## config.mk

```make
export PLATFORM = asap7
export DESIGN_NAME = apb2axi_tag_directory_flat
export DESIGN_NICKNAME = d
export VERILOG_FILES = /design/src/rtl/apb2axi_tag_directory_if.sv /design/src/rtl/apb2axi_tag_directory.sv /design/src/flat_wrapper.sv
export SDC_FILE = /design/constraint.sdc
export NUM_CORES = 2
export LEC_CHECK = 0
export BUFFER_PORTS_ARGS = -buffer_cell BUFx2_ASAP7_75t_R
export CAP_MARGIN = 5
export CELL_PAD_IN_SITES_DETAIL_PLACEMENT = 1
export CELL_PAD_IN_SITES_GLOBAL_PLACEMENT = 1
export CORE_AREA = 1 1 39.1 39.3
export CORNER = WC
export CTS_CLUSTER_SIZE = 25
export DETAILED_ROUTE_END_ITERATION = 8
export DIE_AREA = 0 0 40.1 40.3
export PLACE_DENSITY = 0.76
export SETUP_SLACK_MARGIN = 10.0
export SYNTH_ARGS = -nofsm -noshare
export SYNTH_HDL_FRONTEND = slang
export SYNTH_SLANG_ARGS = --single-unit
```

## constraint.sdc

```tcl
# times in ps, capacitances in fF
create_clock -name pclk -period 3290 [get_ports pclk]
set_input_delay 658 -clock pclk [delete_from_list [all_inputs] [get_ports pclk]]
set_output_delay 658 -clock pclk [all_outputs]
set_load 0.5 [all_outputs]
```

## src/rtl/apb2axi_tag_directory_if.sv

```systemverilog
// Handshake bundle between the APB register file / completion queue (master)
// and the tag directory (slave).
//   alloc_* : new descriptor offer and the tag assigned to it
//   pop_*   : in-order issue of descriptors to the AXI manager FIFO
//   cpl_*   : completions returning from the completion queue
//   cns_*   : APB consuming a finished entry
interface apb2axi_tag_directory_if #(
  parameter int TAG_W  = 3,
  parameter int ADDR_W = 32
);
  logic              alloc_vld;
  logic [ADDR_W-1:0] alloc_addr;
  logic [7:0]        alloc_len;
  logic [2:0]        alloc_size;
  logic              alloc_is_write;
  logic              alloc_rdy;
  logic [TAG_W-1:0]  alloc_tag;

  logic              pop_vld;
  logic [TAG_W-1:0]  pop_tag;
  logic [ADDR_W-1:0] pop_addr;
  logic [7:0]        pop_len;
  logic [2:0]        pop_size;
  logic              pop_is_write;
  logic              pop_rdy;

  logic              cpl_vld;
  logic [TAG_W-1:0]  cpl_tag;
  logic [1:0]        cpl_resp;
  logic [7:0]        cpl_num_beats;
  logic              cpl_error;
  logic              cpl_rdy;

  logic              cns_vld;
  logic [TAG_W-1:0]  cns_tag;

  modport slave (
    input  alloc_vld, alloc_addr, alloc_len, alloc_size, alloc_is_write,
    output alloc_rdy, alloc_tag,
    output pop_vld, pop_tag, pop_addr, pop_len, pop_size, pop_is_write,
    input  pop_rdy,
    input  cpl_vld, cpl_tag, cpl_resp, cpl_num_beats, cpl_error,
    output cpl_rdy,
    input  cns_vld, cns_tag
  );

  modport master (
    output alloc_vld, alloc_addr, alloc_len, alloc_size, alloc_is_write,
    input  alloc_rdy, alloc_tag,
    input  pop_vld, pop_tag, pop_addr, pop_len, pop_size, pop_is_write,
    output pop_rdy,
    output cpl_vld, cpl_tag, cpl_resp, cpl_num_beats, cpl_error,
    input  cpl_rdy,
    output cns_vld, cns_tag
  );
endinterface

```

## src/rtl/apb2axi_tag_directory.sv

```systemverilog
// Transaction directory for the APB-to-AXI gateway. Holds up to N_ENTRIES
// descriptors indexed by tag and issues them in allocation order through an
// age queue, with separate read/write outstanding limits and a per-entry
// PENDING timeout.
// Ports:
//   pclk, preset     : clock, async active-high reset
//   dir (slave)      : alloc / pop / completion / consume handshakes
//   stat_tag, stat_* : combinational status readout of one entry
//   cnt_*            : EMPTY and PENDING read/write counts
//   evt_*            : one-cycle pulses for stale completions / bad consumes
//
// Entry states:
//   state   | meaning
//   EMPTY   | free, fields cleared
//   ALLOC   | descriptor stored, waiting in age queue
//   PENDING | issued to manager FIFO, timeout counter running
//   DONE    | completed OK, waiting for consume
//   ERROR   | completed with error flag or resp[1], waiting for consume
//   TIMEOUT | no completion within TIMEOUT_CYC, waiting for consume
module apb2axi_tag_directory #(
  parameter int N_ENTRIES   = 8,
  parameter int TAG_W       = $clog2(N_ENTRIES),
  parameter int ADDR_W      = 32,
  parameter int MAX_RD_OUT  = 4,
  parameter int MAX_WR_OUT  = 4,
  parameter int TIMEOUT_CYC = 1024,
  parameter int TO_W        = 16
) (
  input  logic                pclk,
  input  logic                preset,
  apb2axi_tag_directory_if.slave dir,
  input  logic [TAG_W-1:0]    stat_tag,
  output logic [2:0]          stat_state,
  output logic [ADDR_W-1:0]   stat_addr,
  output logic [7:0]          stat_len,
  output logic [2:0]          stat_size,
  output logic                stat_is_write,
  output logic [1:0]          stat_resp,
  output logic [7:0]          stat_num_beats,
  output logic [TAG_W:0]      cnt_free,
  output logic [TAG_W:0]      cnt_rd_pend,
  output logic [TAG_W:0]      cnt_wr_pend,
  output logic                evt_stale_cpl,
  output logic                evt_bad_cns
);

  typedef enum logic [2:0] {
    ST_EMPTY = 3'd0,
    ST_ALLOC = 3'd1,
    ST_PEND  = 3'd2,
    ST_DONE  = 3'd3,
    ST_ERR   = 3'd4,
    ST_TMO   = 3'd5
  } ent_state_e;

  localparam logic [TAG_W:0]  ONE     = (TAG_W+1)'(1);
  localparam logic [TAG_W:0]  RD_LIM  = (TAG_W+1)'(MAX_RD_OUT);
  localparam logic [TAG_W:0]  WR_LIM  = (TAG_W+1)'(MAX_WR_OUT);
  localparam logic [TO_W-1:0] TO_LAST = TO_W'(TIMEOUT_CYC - 1);

  ent_state_e        state_q [N_ENTRIES], state_d [N_ENTRIES];
  logic [ADDR_W-1:0] addr_q  [N_ENTRIES], addr_d  [N_ENTRIES];
  logic [7:0]        len_q   [N_ENTRIES], len_d   [N_ENTRIES];
  logic [2:0]        size_q  [N_ENTRIES], size_d  [N_ENTRIES];
  logic              wr_q    [N_ENTRIES], wr_d    [N_ENTRIES];
  logic [1:0]        resp_q  [N_ENTRIES], resp_d  [N_ENTRIES];
  logic [7:0]        beats_q [N_ENTRIES], beats_d [N_ENTRIES];
  logic [TO_W-1:0]   to_q    [N_ENTRIES], to_d    [N_ENTRIES];
  logic [TAG_W-1:0]  aq_q    [N_ENTRIES], aq_d    [N_ENTRIES];
  logic [TAG_W:0]    wp_q, wp_d, rp_q, rp_d;
  logic              stale_q, stale_d, bad_q, bad_d;

  logic [TAG_W-1:0]  free_tag, head_tag;
  logic [TAG_W:0]    free_c, rd_c, wr_c;
  logic              q_empty, head_ok, alloc_fire, pop_fire, cpl_hit, cns_hit;

  // Lowest EMPTY tag and population counts, all from registered state.
  always_comb begin
    free_tag = '0;
    free_c   = '0;
    rd_c     = '0;
    wr_c     = '0;
    for (int i = N_ENTRIES - 1; i >= 0; i--) begin
      if (state_q[i] == ST_EMPTY) begin
        free_tag = TAG_W'(i);
        free_c   = free_c + ONE;
      end
      if (state_q[i] == ST_PEND) begin
        if (wr_q[i]) wr_c = wr_c + ONE;
        else         rd_c = rd_c + ONE;
      end
    end
  end

  // Head-of-line blocking: a head over its type's limit stalls everything behind it.
  assign head_tag = aq_q[rp_q[TAG_W-1:0]];
  assign q_empty  = (wp_q == rp_q);
  assign head_ok  = wr_q[head_tag] ? (wr_c < WR_LIM) : (rd_c < RD_LIM);

  assign dir.alloc_rdy    = (free_c != '0);
  assign dir.alloc_tag    = free_tag;
  assign dir.pop_vld      = !q_empty && head_ok;
  assign dir.pop_tag      = head_tag;
  assign dir.pop_addr     = addr_q[head_tag];
  assign dir.pop_len      = len_q[head_tag];
  assign dir.pop_size     = size_q[head_tag];
  assign dir.pop_is_write = wr_q[head_tag];
  assign dir.cpl_rdy      = 1'b1;

  assign stat_state     = state_q[stat_tag];
  assign stat_addr      = addr_q[stat_tag];
  assign stat_len       = len_q[stat_tag];
  assign stat_size      = size_q[stat_tag];
  assign stat_is_write  = wr_q[stat_tag];
  assign stat_resp      = resp_q[stat_tag];
  assign stat_num_beats = beats_q[stat_tag];
  assign cnt_free       = free_c;
  assign cnt_rd_pend    = rd_c;
  assign cnt_wr_pend    = wr_c;
  assign evt_stale_cpl  = stale_q;
  assign evt_bad_cns    = bad_q;

  assign alloc_fire = dir.alloc_vld && dir.alloc_rdy;
  assign pop_fire   = dir.pop_vld && dir.pop_rdy;
  assign cpl_hit    = dir.cpl_vld && (state_q[dir.cpl_tag] == ST_PEND);
  assign cns_hit    = dir.cns_vld && (state_q[dir.cns_tag] inside {ST_DONE, ST_ERR, ST_TMO});

  // Alloc, pop, completion and consume always address distinct entries
  // (EMPTY, ALLOC head, PENDING, finished), so their updates never collide.
  always_comb begin
    state_d = state_q;
    addr_d  = addr_q;
    len_d   = len_q;
    size_d  = size_q;
    wr_d    = wr_q;
    resp_d  = resp_q;
    beats_d = beats_q;
    to_d    = to_q;
    aq_d    = aq_q;
    wp_d    = wp_q;
    rp_d    = rp_q;

    for (int i = 0; i < N_ENTRIES; i++) begin
      if (state_q[i] == ST_PEND) begin
        to_d[i] = to_q[i] + TO_W'(1);
        // A completion landing on the expiry cycle takes precedence.
        if ((TIMEOUT_CYC > 0) && (to_q[i] == TO_LAST) &&
            !(cpl_hit && (dir.cpl_tag == TAG_W'(i)))) begin
          state_d[i] = ST_TMO;
          resp_d[i]  = 2'b10;
        end
      end
    end

    if (alloc_fire) begin
      state_d[free_tag]       = ST_ALLOC;
      addr_d[free_tag]        = dir.alloc_addr;
      len_d[free_tag]         = dir.alloc_len;
      size_d[free_tag]        = dir.alloc_size;
      wr_d[free_tag]          = dir.alloc_is_write;
      resp_d[free_tag]        = '0;
      beats_d[free_tag]       = '0;
      aq_d[wp_q[TAG_W-1:0]]   = free_tag;
      wp_d                    = wp_q + ONE;
    end

    if (pop_fire) begin
      state_d[head_tag] = ST_PEND;
      to_d[head_tag]    = '0;
      rp_d              = rp_q + ONE;
    end

    if (cpl_hit) begin
      resp_d[dir.cpl_tag]  = dir.cpl_resp;
      beats_d[dir.cpl_tag] = dir.cpl_num_beats;
      state_d[dir.cpl_tag] = (dir.cpl_error || dir.cpl_resp[1]) ? ST_ERR : ST_DONE;
    end

    if (cns_hit) begin
      state_d[dir.cns_tag] = ST_EMPTY;
      addr_d[dir.cns_tag]  = '0;
      len_d[dir.cns_tag]   = '0;
      size_d[dir.cns_tag]  = '0;
      wr_d[dir.cns_tag]    = 1'b0;
      resp_d[dir.cns_tag]  = '0;
      beats_d[dir.cns_tag] = '0;
      to_d[dir.cns_tag]    = '0;
    end

    stale_d = dir.cpl_vld && !cpl_hit;
    bad_d   = dir.cns_vld && !cns_hit;
  end

  always_ff @(posedge pclk or posedge preset) begin
    if (preset) begin
      for (int i = 0; i < N_ENTRIES; i++) begin
        state_q[i] <= ST_EMPTY;
        addr_q[i]  <= '0;
        len_q[i]   <= '0;
        size_q[i]  <= '0;
        wr_q[i]    <= 1'b0;
        resp_q[i]  <= '0;
        beats_q[i] <= '0;
        to_q[i]    <= '0;
        aq_q[i]    <= '0;
      end
      wp_q    <= '0;
      rp_q    <= '0;
      stale_q <= 1'b0;
      bad_q   <= 1'b0;
    end else begin
      state_q <= state_d;
      addr_q  <= addr_d;
      len_q   <= len_d;
      size_q  <= size_d;
      wr_q    <= wr_d;
      resp_q  <= resp_d;
      beats_q <= beats_d;
      to_q    <= to_d;
      aq_q    <= aq_d;
      wp_q    <= wp_d;
      rp_q    <= rp_d;
      stale_q <= stale_d;
      bad_q   <= bad_d;
    end
  end

endmodule

```

## src/flat_wrapper.sv

```systemverilog
// flat-port wrapper written by rule: the top's interface ports become plain ports
module apb2axi_tag_directory_flat 
#(
  parameter int N_ENTRIES   = 8,
  parameter int TAG_W       = $clog2(N_ENTRIES),
  parameter int ADDR_W      = 32,
  parameter int MAX_RD_OUT  = 4,
  parameter int MAX_WR_OUT  = 4,
  parameter int TIMEOUT_CYC = 1024,
  parameter int TO_W        = 16
)
  (pclk, preset, stat_tag, stat_state, stat_addr, stat_len, stat_size, stat_is_write, stat_resp, stat_num_beats, cnt_free, cnt_rd_pend, cnt_wr_pend, evt_stale_cpl, evt_bad_cns, dir_alloc_vld, dir_alloc_addr, dir_alloc_len, dir_alloc_size, dir_alloc_is_write, dir_alloc_rdy, dir_alloc_tag, dir_pop_vld, dir_pop_tag, dir_pop_addr, dir_pop_len, dir_pop_size, dir_pop_is_write, dir_pop_rdy, dir_cpl_vld, dir_cpl_tag, dir_cpl_resp, dir_cpl_num_beats, dir_cpl_error, dir_cpl_rdy, dir_cns_vld, dir_cns_tag);
  apb2axi_tag_directory_if #(.TAG_W(TAG_W), .ADDR_W(ADDR_W)) dir_i ();
  input  logic pclk;
  input  logic preset;
  input  logic [TAG_W-1:0] stat_tag;
  output logic [2:0] stat_state;
  output logic [ADDR_W-1:0] stat_addr;
  output logic [7:0] stat_len;
  output logic [2:0] stat_size;
  output logic stat_is_write;
  output logic [1:0] stat_resp;
  output logic [7:0] stat_num_beats;
  output logic [TAG_W:0] cnt_free;
  output logic [TAG_W:0] cnt_rd_pend;
  output logic [TAG_W:0] cnt_wr_pend;
  output logic evt_stale_cpl;
  output logic evt_bad_cns;
  input wire logic [$bits(dir_i.alloc_vld)-1:0] dir_alloc_vld;
  input wire logic [$bits(dir_i.alloc_addr)-1:0] dir_alloc_addr;
  input wire logic [$bits(dir_i.alloc_len)-1:0] dir_alloc_len;
  input wire logic [$bits(dir_i.alloc_size)-1:0] dir_alloc_size;
  input wire logic [$bits(dir_i.alloc_is_write)-1:0] dir_alloc_is_write;
  output wire logic [$bits(dir_i.alloc_rdy)-1:0] dir_alloc_rdy;
  output wire logic [$bits(dir_i.alloc_tag)-1:0] dir_alloc_tag;
  output wire logic [$bits(dir_i.pop_vld)-1:0] dir_pop_vld;
  output wire logic [$bits(dir_i.pop_tag)-1:0] dir_pop_tag;
  output wire logic [$bits(dir_i.pop_addr)-1:0] dir_pop_addr;
  output wire logic [$bits(dir_i.pop_len)-1:0] dir_pop_len;
  output wire logic [$bits(dir_i.pop_size)-1:0] dir_pop_size;
  output wire logic [$bits(dir_i.pop_is_write)-1:0] dir_pop_is_write;
  input wire logic [$bits(dir_i.pop_rdy)-1:0] dir_pop_rdy;
  input wire logic [$bits(dir_i.cpl_vld)-1:0] dir_cpl_vld;
  input wire logic [$bits(dir_i.cpl_tag)-1:0] dir_cpl_tag;
  input wire logic [$bits(dir_i.cpl_resp)-1:0] dir_cpl_resp;
  input wire logic [$bits(dir_i.cpl_num_beats)-1:0] dir_cpl_num_beats;
  input wire logic [$bits(dir_i.cpl_error)-1:0] dir_cpl_error;
  output wire logic [$bits(dir_i.cpl_rdy)-1:0] dir_cpl_rdy;
  input wire logic [$bits(dir_i.cns_vld)-1:0] dir_cns_vld;
  input wire logic [$bits(dir_i.cns_tag)-1:0] dir_cns_tag;
  assign dir_i.alloc_vld = dir_alloc_vld;
  assign dir_i.alloc_addr = dir_alloc_addr;
  assign dir_i.alloc_len = dir_alloc_len;
  assign dir_i.alloc_size = dir_alloc_size;
  assign dir_i.alloc_is_write = dir_alloc_is_write;
  assign dir_alloc_rdy = dir_i.alloc_rdy;
  assign dir_alloc_tag = dir_i.alloc_tag;
  assign dir_pop_vld = dir_i.pop_vld;
  assign dir_pop_tag = dir_i.pop_tag;
  assign dir_pop_addr = dir_i.pop_addr;
  assign dir_pop_len = dir_i.pop_len;
  assign dir_pop_size = dir_i.pop_size;
  assign dir_pop_is_write = dir_i.pop_is_write;
  assign dir_i.pop_rdy = dir_pop_rdy;
  assign dir_i.cpl_vld = dir_cpl_vld;
  assign dir_i.cpl_tag = dir_cpl_tag;
  assign dir_i.cpl_resp = dir_cpl_resp;
  assign dir_i.cpl_num_beats = dir_cpl_num_beats;
  assign dir_i.cpl_error = dir_cpl_error;
  assign dir_cpl_rdy = dir_i.cpl_rdy;
  assign dir_i.cns_vld = dir_cns_vld;
  assign dir_i.cns_tag = dir_cns_tag;
  apb2axi_tag_directory #(.N_ENTRIES(N_ENTRIES), .TAG_W(TAG_W), .ADDR_W(ADDR_W), .MAX_RD_OUT(MAX_RD_OUT), .MAX_WR_OUT(MAX_WR_OUT), .TIMEOUT_CYC(TIMEOUT_CYC), .TO_W(TO_W)) u_core (.pclk(pclk), .preset(preset), .dir(dir_i), .stat_tag(stat_tag), .stat_state(stat_state), .stat_addr(stat_addr), .stat_len(stat_len), .stat_size(stat_size), .stat_is_write(stat_is_write), .stat_resp(stat_resp), .stat_num_beats(stat_num_beats), .cnt_free(cnt_free), .cnt_rd_pend(cnt_rd_pend), .cnt_wr_pend(cnt_wr_pend), .evt_stale_cpl(evt_stale_cpl), .evt_bad_cns(evt_bad_cns));
endmodule
```

==> run summary <==
The run finished with clean final reports. The tools report the wire length of the first global-routing pass as 24.23 mm. TritonCTS built the clock tree.

The capturing element type of the critical path is a primary output. Global routing used 2.929% of the available M4 tracks. The CTS sink count was 618; the number of levels in the clock H-tree was 2. Before CTS, the worst setup slack after placement is 1433 ps. Counting flops and latches in the post-synthesis netlist gives 618. At the later pin of the worst-skew pair, clock insertion delay measures 150 ps. The number of cells in the design after placement was 4784.

For the final count of hold timing violations, the log shows 0. After floorplanning, the core was divided into 141 placement rows. The largest net degree at the start of global routing is 81. The primary flip-flop cell chosen by synthesis mapping was DFFASRHQNx1_ASAP7_75t_R. The tools report the nature of the critical path startpoint as a flip-flop.

The highest-utilization routing layer at the global route stage was M2. Summed over all layers, the routed wires come to 17.02 mm. The leakage power summed over all cells was 5523 nW; the async set-reset flop share out of synthesis was 100.0%.

The tools report the headroom to the max-slew limit as 7.733%. The endpoint identified for the worst register-to-register timing path is u_core.to_q[100]$_DFF_PP0_. The worst path uses 57.59% of the clock period. Global routing consumed, over all layers together, 12.16% of the routing resources. The CTS root buffer was BUFx8_ASAP7_75t_R. The die covers 0.001616 mm2. From left edge to right edge, the die measures 40.10 um.

Across the VDD grid, the largest voltage drop is 891.9 uV. The vertical die dimension was 40.30 um; the worst-path maximum fanout was 23. For the worst setup path, the data arrival time is 1237 ps. The start point of the critical path is u_core.rp_q[1]$_DFFE_PP0P_. The logs give 1 for the total of warnings raised by yosys and 0.001449 mm2 for the area of the core region. The post-placement cell area is 580.7 um2, and the maximum buffer depth of the clock tree is 3. The most critical setup path has its endpoint at dir_pop_addr[15]. The transition time at the pin with the least slew margin came out at 295.3 ps. The count of TritonRoute iterations in the first routing pass came out at 5.

The M3 track demand over resource is 25.54%, and the number of hold buffers added after cts is 0. Setup violations remaining at the end of the flow were counted as 0. The count of mapped cells out of synthesis is 4252, and the ratio of cells with drive above 1 in the final layout is 30.86%. The final core utilization was 41.18%. After routing the design area is 596.9 um2. For the worst setup path, the data required time is 2632 ps. Derived from the worst setup path, the maximum achievable clock frequency is 527.8 MHz. Post-CTS timing repair inserted 0 buffers for setup. In this run the remaining antenna-violating nets after routing total 0. The power per cell area works out to 2021 mW/mm2.

The count of pins over their slew limit was 0. The effective utilization at floorplan is 39.67%, and the post-detailed-route via-to-cell ratio is 8.904. Setup repair after global routing left no endpoint under its margin. Excluding fillers, the count of instances in the completed layout stands at 4857. The logs give 10.31 mm for the detailed placement HPWL and 1395 ps for the setup slack of the critical path after layout.

The via count of the first global-routing pass came out at 37970. The repair_antennas step left the layout with diodes totalling 0. The path category of the worst min-delay check was reg2reg. The cell area after synthesis came out at 574.9 um2. Summed over all failing endpoints, the final setup total negative slack is 0 ps. The run gives 194 as the number of I/O pins. Across the run, the number of max-cap violations was 0. The violation count after the first detailed-route iteration was 1194; the routed wirelength normalized by instance count was 3.504 um.

The smallest clock period supported by the final layout is computed as 1895 ps. The synthesized area per cell came out at 0.1352 um2. Relative to the synthesized area, the layout overhead comes to 3.817%. After clock tree synthesis, the clock-pin slew on the worst setup and hold paths is 23 ps. Counting cells, the worst reg-to-reg path comes to 15.

The number of nets in the final layout is 4551. The clock arrives with 17.58 ps of skew. Post-CTS resize count: 0.

Buffers placed on the I/O ports in this run total 192. Counting distinct cell types in the post-synthesis netlist gives 50. In this run, CTS created clock tree buffers numbering 40. Routability-driven placement finished with a final weighted congestion of 0.5804. The global-route congestion overflow total was 0; the sequential element share of the synthesized area was 40.75%. Setup slack on the worst reg-to-reg path comes out at 2098 ps.

The type of the worst setup path was reg2out. In the routed design, unresolved DRC markers number 0. In the global route stage, M2 resource usage came out at 29.12%. The final route contains 43250 vias. The worst register-to-register path begins at u_core.state_q[3]$_DFF_PP0_.
[critical path, stage by stage (launching register included)]
cell,delay (ps)
DFFASRHQNx1_ASAP7_75t_R,176
INVx1_ASAP7_75t_R,104
AO21x1_ASAP7_75t_R,55
OAI22x1_ASAP7_75t_R,24
AOI221x1_ASAP7_75t_R,25
BUFx2_ASAP7_75t_R,77
INVx2_ASAP7_75t_R,114
OR2x2_ASAP7_75t_R,165
BUFx3_ASAP7_75t_R,139
OA222x2_ASAP7_75t_R,91
INVx1_ASAP7_75t_R,14
OR3x1_ASAP7_75t_R,52
BUFx2_ASAP7_75t_R,36
[cells by family (layout without fill, tap and decap cells)]
family,count (synthesis),count (layout),share of synthesized area (%)
other,1,619,0.007608
flip-flops,618,618,40.75
buffers and inverters,1018,652,11.59
AO/OA/AOI/OAI,1134,1134,23.21
AND/OR/NAND/NOR,1388,1388,21.81
adder cells (fa/ha/maj),12,12,0.3753
XOR/XNOR,81,81,2.260
[report_power, final]
group | internal, mW | switching [mW] | total, mW
clock | 0.0725 | 0.0693 | 0.142
combinational | 0.361 | 0.342 | 0.706
sequential | 0.276 | 0.0810 | 0.358
total | 0.709 | 0.492 | 1.21
[layout make-up]
| cell class | instances | area [um2] |
|---|---|---|
| tie | 619 | 27.08 |
| clock inverter | 24 | 2.362 |
| sequential | 618 | 234.3 |
| fill | 8697 | 852.4 |
| multi-input combinational | 2615 | 274.0 |
| clock buffer | 49 | 13.78 |
| inverter | 316 | 14.08 |
| timing repair buffer | 263 | 21.01 |
| tap | 353 | 10.29 |
[state kept, by name (all words and copies together) (netlist names), 8 cells and up]
register,cells
u_core.addr_q,256
u_core.len_q,64
u_core.size_q,24
u_core.state_q,24
u_core.resp_q,16
u_core.aq_q,24
u_core.wr_q,8
u_core.beats_q,64
u_core.to_q,128
[Yosys cell counts (all sizes together) (2+ instances only)]
library cell / number / area, um2
AOI21: 26 / 3.033
OA22: 12 / 1.750
OR4: 60 / 6.138
NOR2: 120 / 10.50
AO221: 2 / 0.2916
OA211: 560 / 65.32
NAND2: 502 / 44.03
AO21: 152 / 13.33
DFFASRHQN: 618 / 234.3
XNOR2: 19 / 3.047
OR3: 181 / 15.86
INV: 316 / 13.89
AND3: 125 / 10.94
AO22: 27 / 3.558
XOR2: 62 / 9.944
OA31: 2 / 0.4374
OA222: 13 / 2.274
AND2: 94 / 8.223
AO32: 20 / 2.333
OR5: 14 / 1.633
MAJ: 4 / 0.5249
NOR3: 3 / 0.4811
FA: 8 / 1.633
OAI21: 58 / 6.765
AOI221: 2 / 0.4082
AOI211: 9 / 1.575
OAI22: 146 / 21.29
AND5: 2 / 0.2333
OA21: 100 / 10.21
BUF: 702 / 52.72
OR2: 169 / 14.78
NAND3: 9 / 1.443
AND4: 109 / 11.12
[how the worst min path moves through the flow]
stage / start / to / depth (start not counted)
after detailed placement: u_core.to_q[2]$_DFF_PP0_ / u_core.to_q[2]$_DFF_PP0_ / 2
after CTS: u_core.to_q[68]$_DFF_PP0_ / u_core.to_q[69]$_DFF_PP0_ / 2
after global placement: u_core.to_q[34]$_DFF_PP0_ / u_core.to_q[34]$_DFF_PP0_ / 2
final: u_core.to_q[68]$_DFF_PP0_ / u_core.to_q[69]$_DFF_PP0_ / 2
after global routing: u_core.to_q[101]$_DFF_PP0_ / u_core.to_q[102]$_DFF_PP0_ / 2
after floorplan: u_core.to_q[25]$_DFF_PP0_ / u_core.to_q[25]$_DFF_PP0_ / 2
[layer usage]
metal	routed length, um	vias up
M1	-	14270
M3	8527	3345
M6	2	8
M7	5	-
M2	5877	25300
M5	363	10
M4	2241	317
[stage by stage]
stage / hold WS [ps] / power [mW]
after floorplan: 99.58 / 0.9851
after global placement: 103.3 / 1.055
after detailed placement: 104.6 / 1.063
after CTS: 98.67 / 1.205
after global routing: 104.5 / 1.246
final: 101.8 / 1.206
[cell usage in the layout (no fill, tap or decap), types with 3 or more instances in the layout]
| cell type | n |
|---|---|
| AND4x1_ASAP7_75t_R | 109 |
| OR3x1_ASAP7_75t_R | 179 |
| OR5x1_ASAP7_75t_R | 14 |
| INVx5_ASAP7_75t_R | 4 |
| FAx1_ASAP7_75t_R | 8 |
| AO22x1_ASAP7_75t_R | 26 |
| OR4x1_ASAP7_75t_R | 59 |
| XOR2x2_ASAP7_75t_R | 62 |
| NAND2x1_ASAP7_75t_R | 500 |
| OAI21x1_ASAP7_75t_R | 58 |
| OA21x2_ASAP7_75t_R | 100 |
| INVx1_ASAP7_75t_R | 309 |
| AND3x1_ASAP7_75t_R | 125 |
| INVx6_ASAP7_75t_R | 5 |
| AOI21x1_ASAP7_75t_R | 26 |
| BUFx2_ASAP7_75t_R | 212 |
| INVx3_ASAP7_75t_R | 7 |
| MAJx2_ASAP7_75t_R | 4 |
| AO32x1_ASAP7_75t_R | 20 |
| INVx8_ASAP7_75t_R | 3 |
| BUFx3_ASAP7_75t_R | 22 |
| OR2x2_ASAP7_75t_R | 169 |
| INVx4_ASAP7_75t_R | 10 |
| NAND3x1_ASAP7_75t_R | 9 |
| OA211x2_ASAP7_75t_R | 560 |
| OA222x2_ASAP7_75t_R | 13 |
| BUFx8_ASAP7_75t_R | 12 |
| OA22x2_ASAP7_75t_R | 12 |
| TIEHIx1_ASAP7_75t_R | 619 |
| BUFx6f_ASAP7_75t_R | 3 |
| AO21x1_ASAP7_75t_R | 150 |
| NOR3x1_ASAP7_75t_R | 3 |
| NOR2x1_ASAP7_75t_R | 120 |
| XNOR2x2_ASAP7_75t_R | 19 |
| DFFASRHQNx1_ASAP7_75t_R | 618 |
| BUFx16f_ASAP7_75t_R | 36 |
| AOI211x1_ASAP7_75t_R | 9 |
| AND2x2_ASAP7_75t_R | 94 |
| BUFx5_ASAP7_75t_R | 25 |
| OAI22x1_ASAP7_75t_R | 146 |
Note: power is estimated with default switching activity, not from simulation.
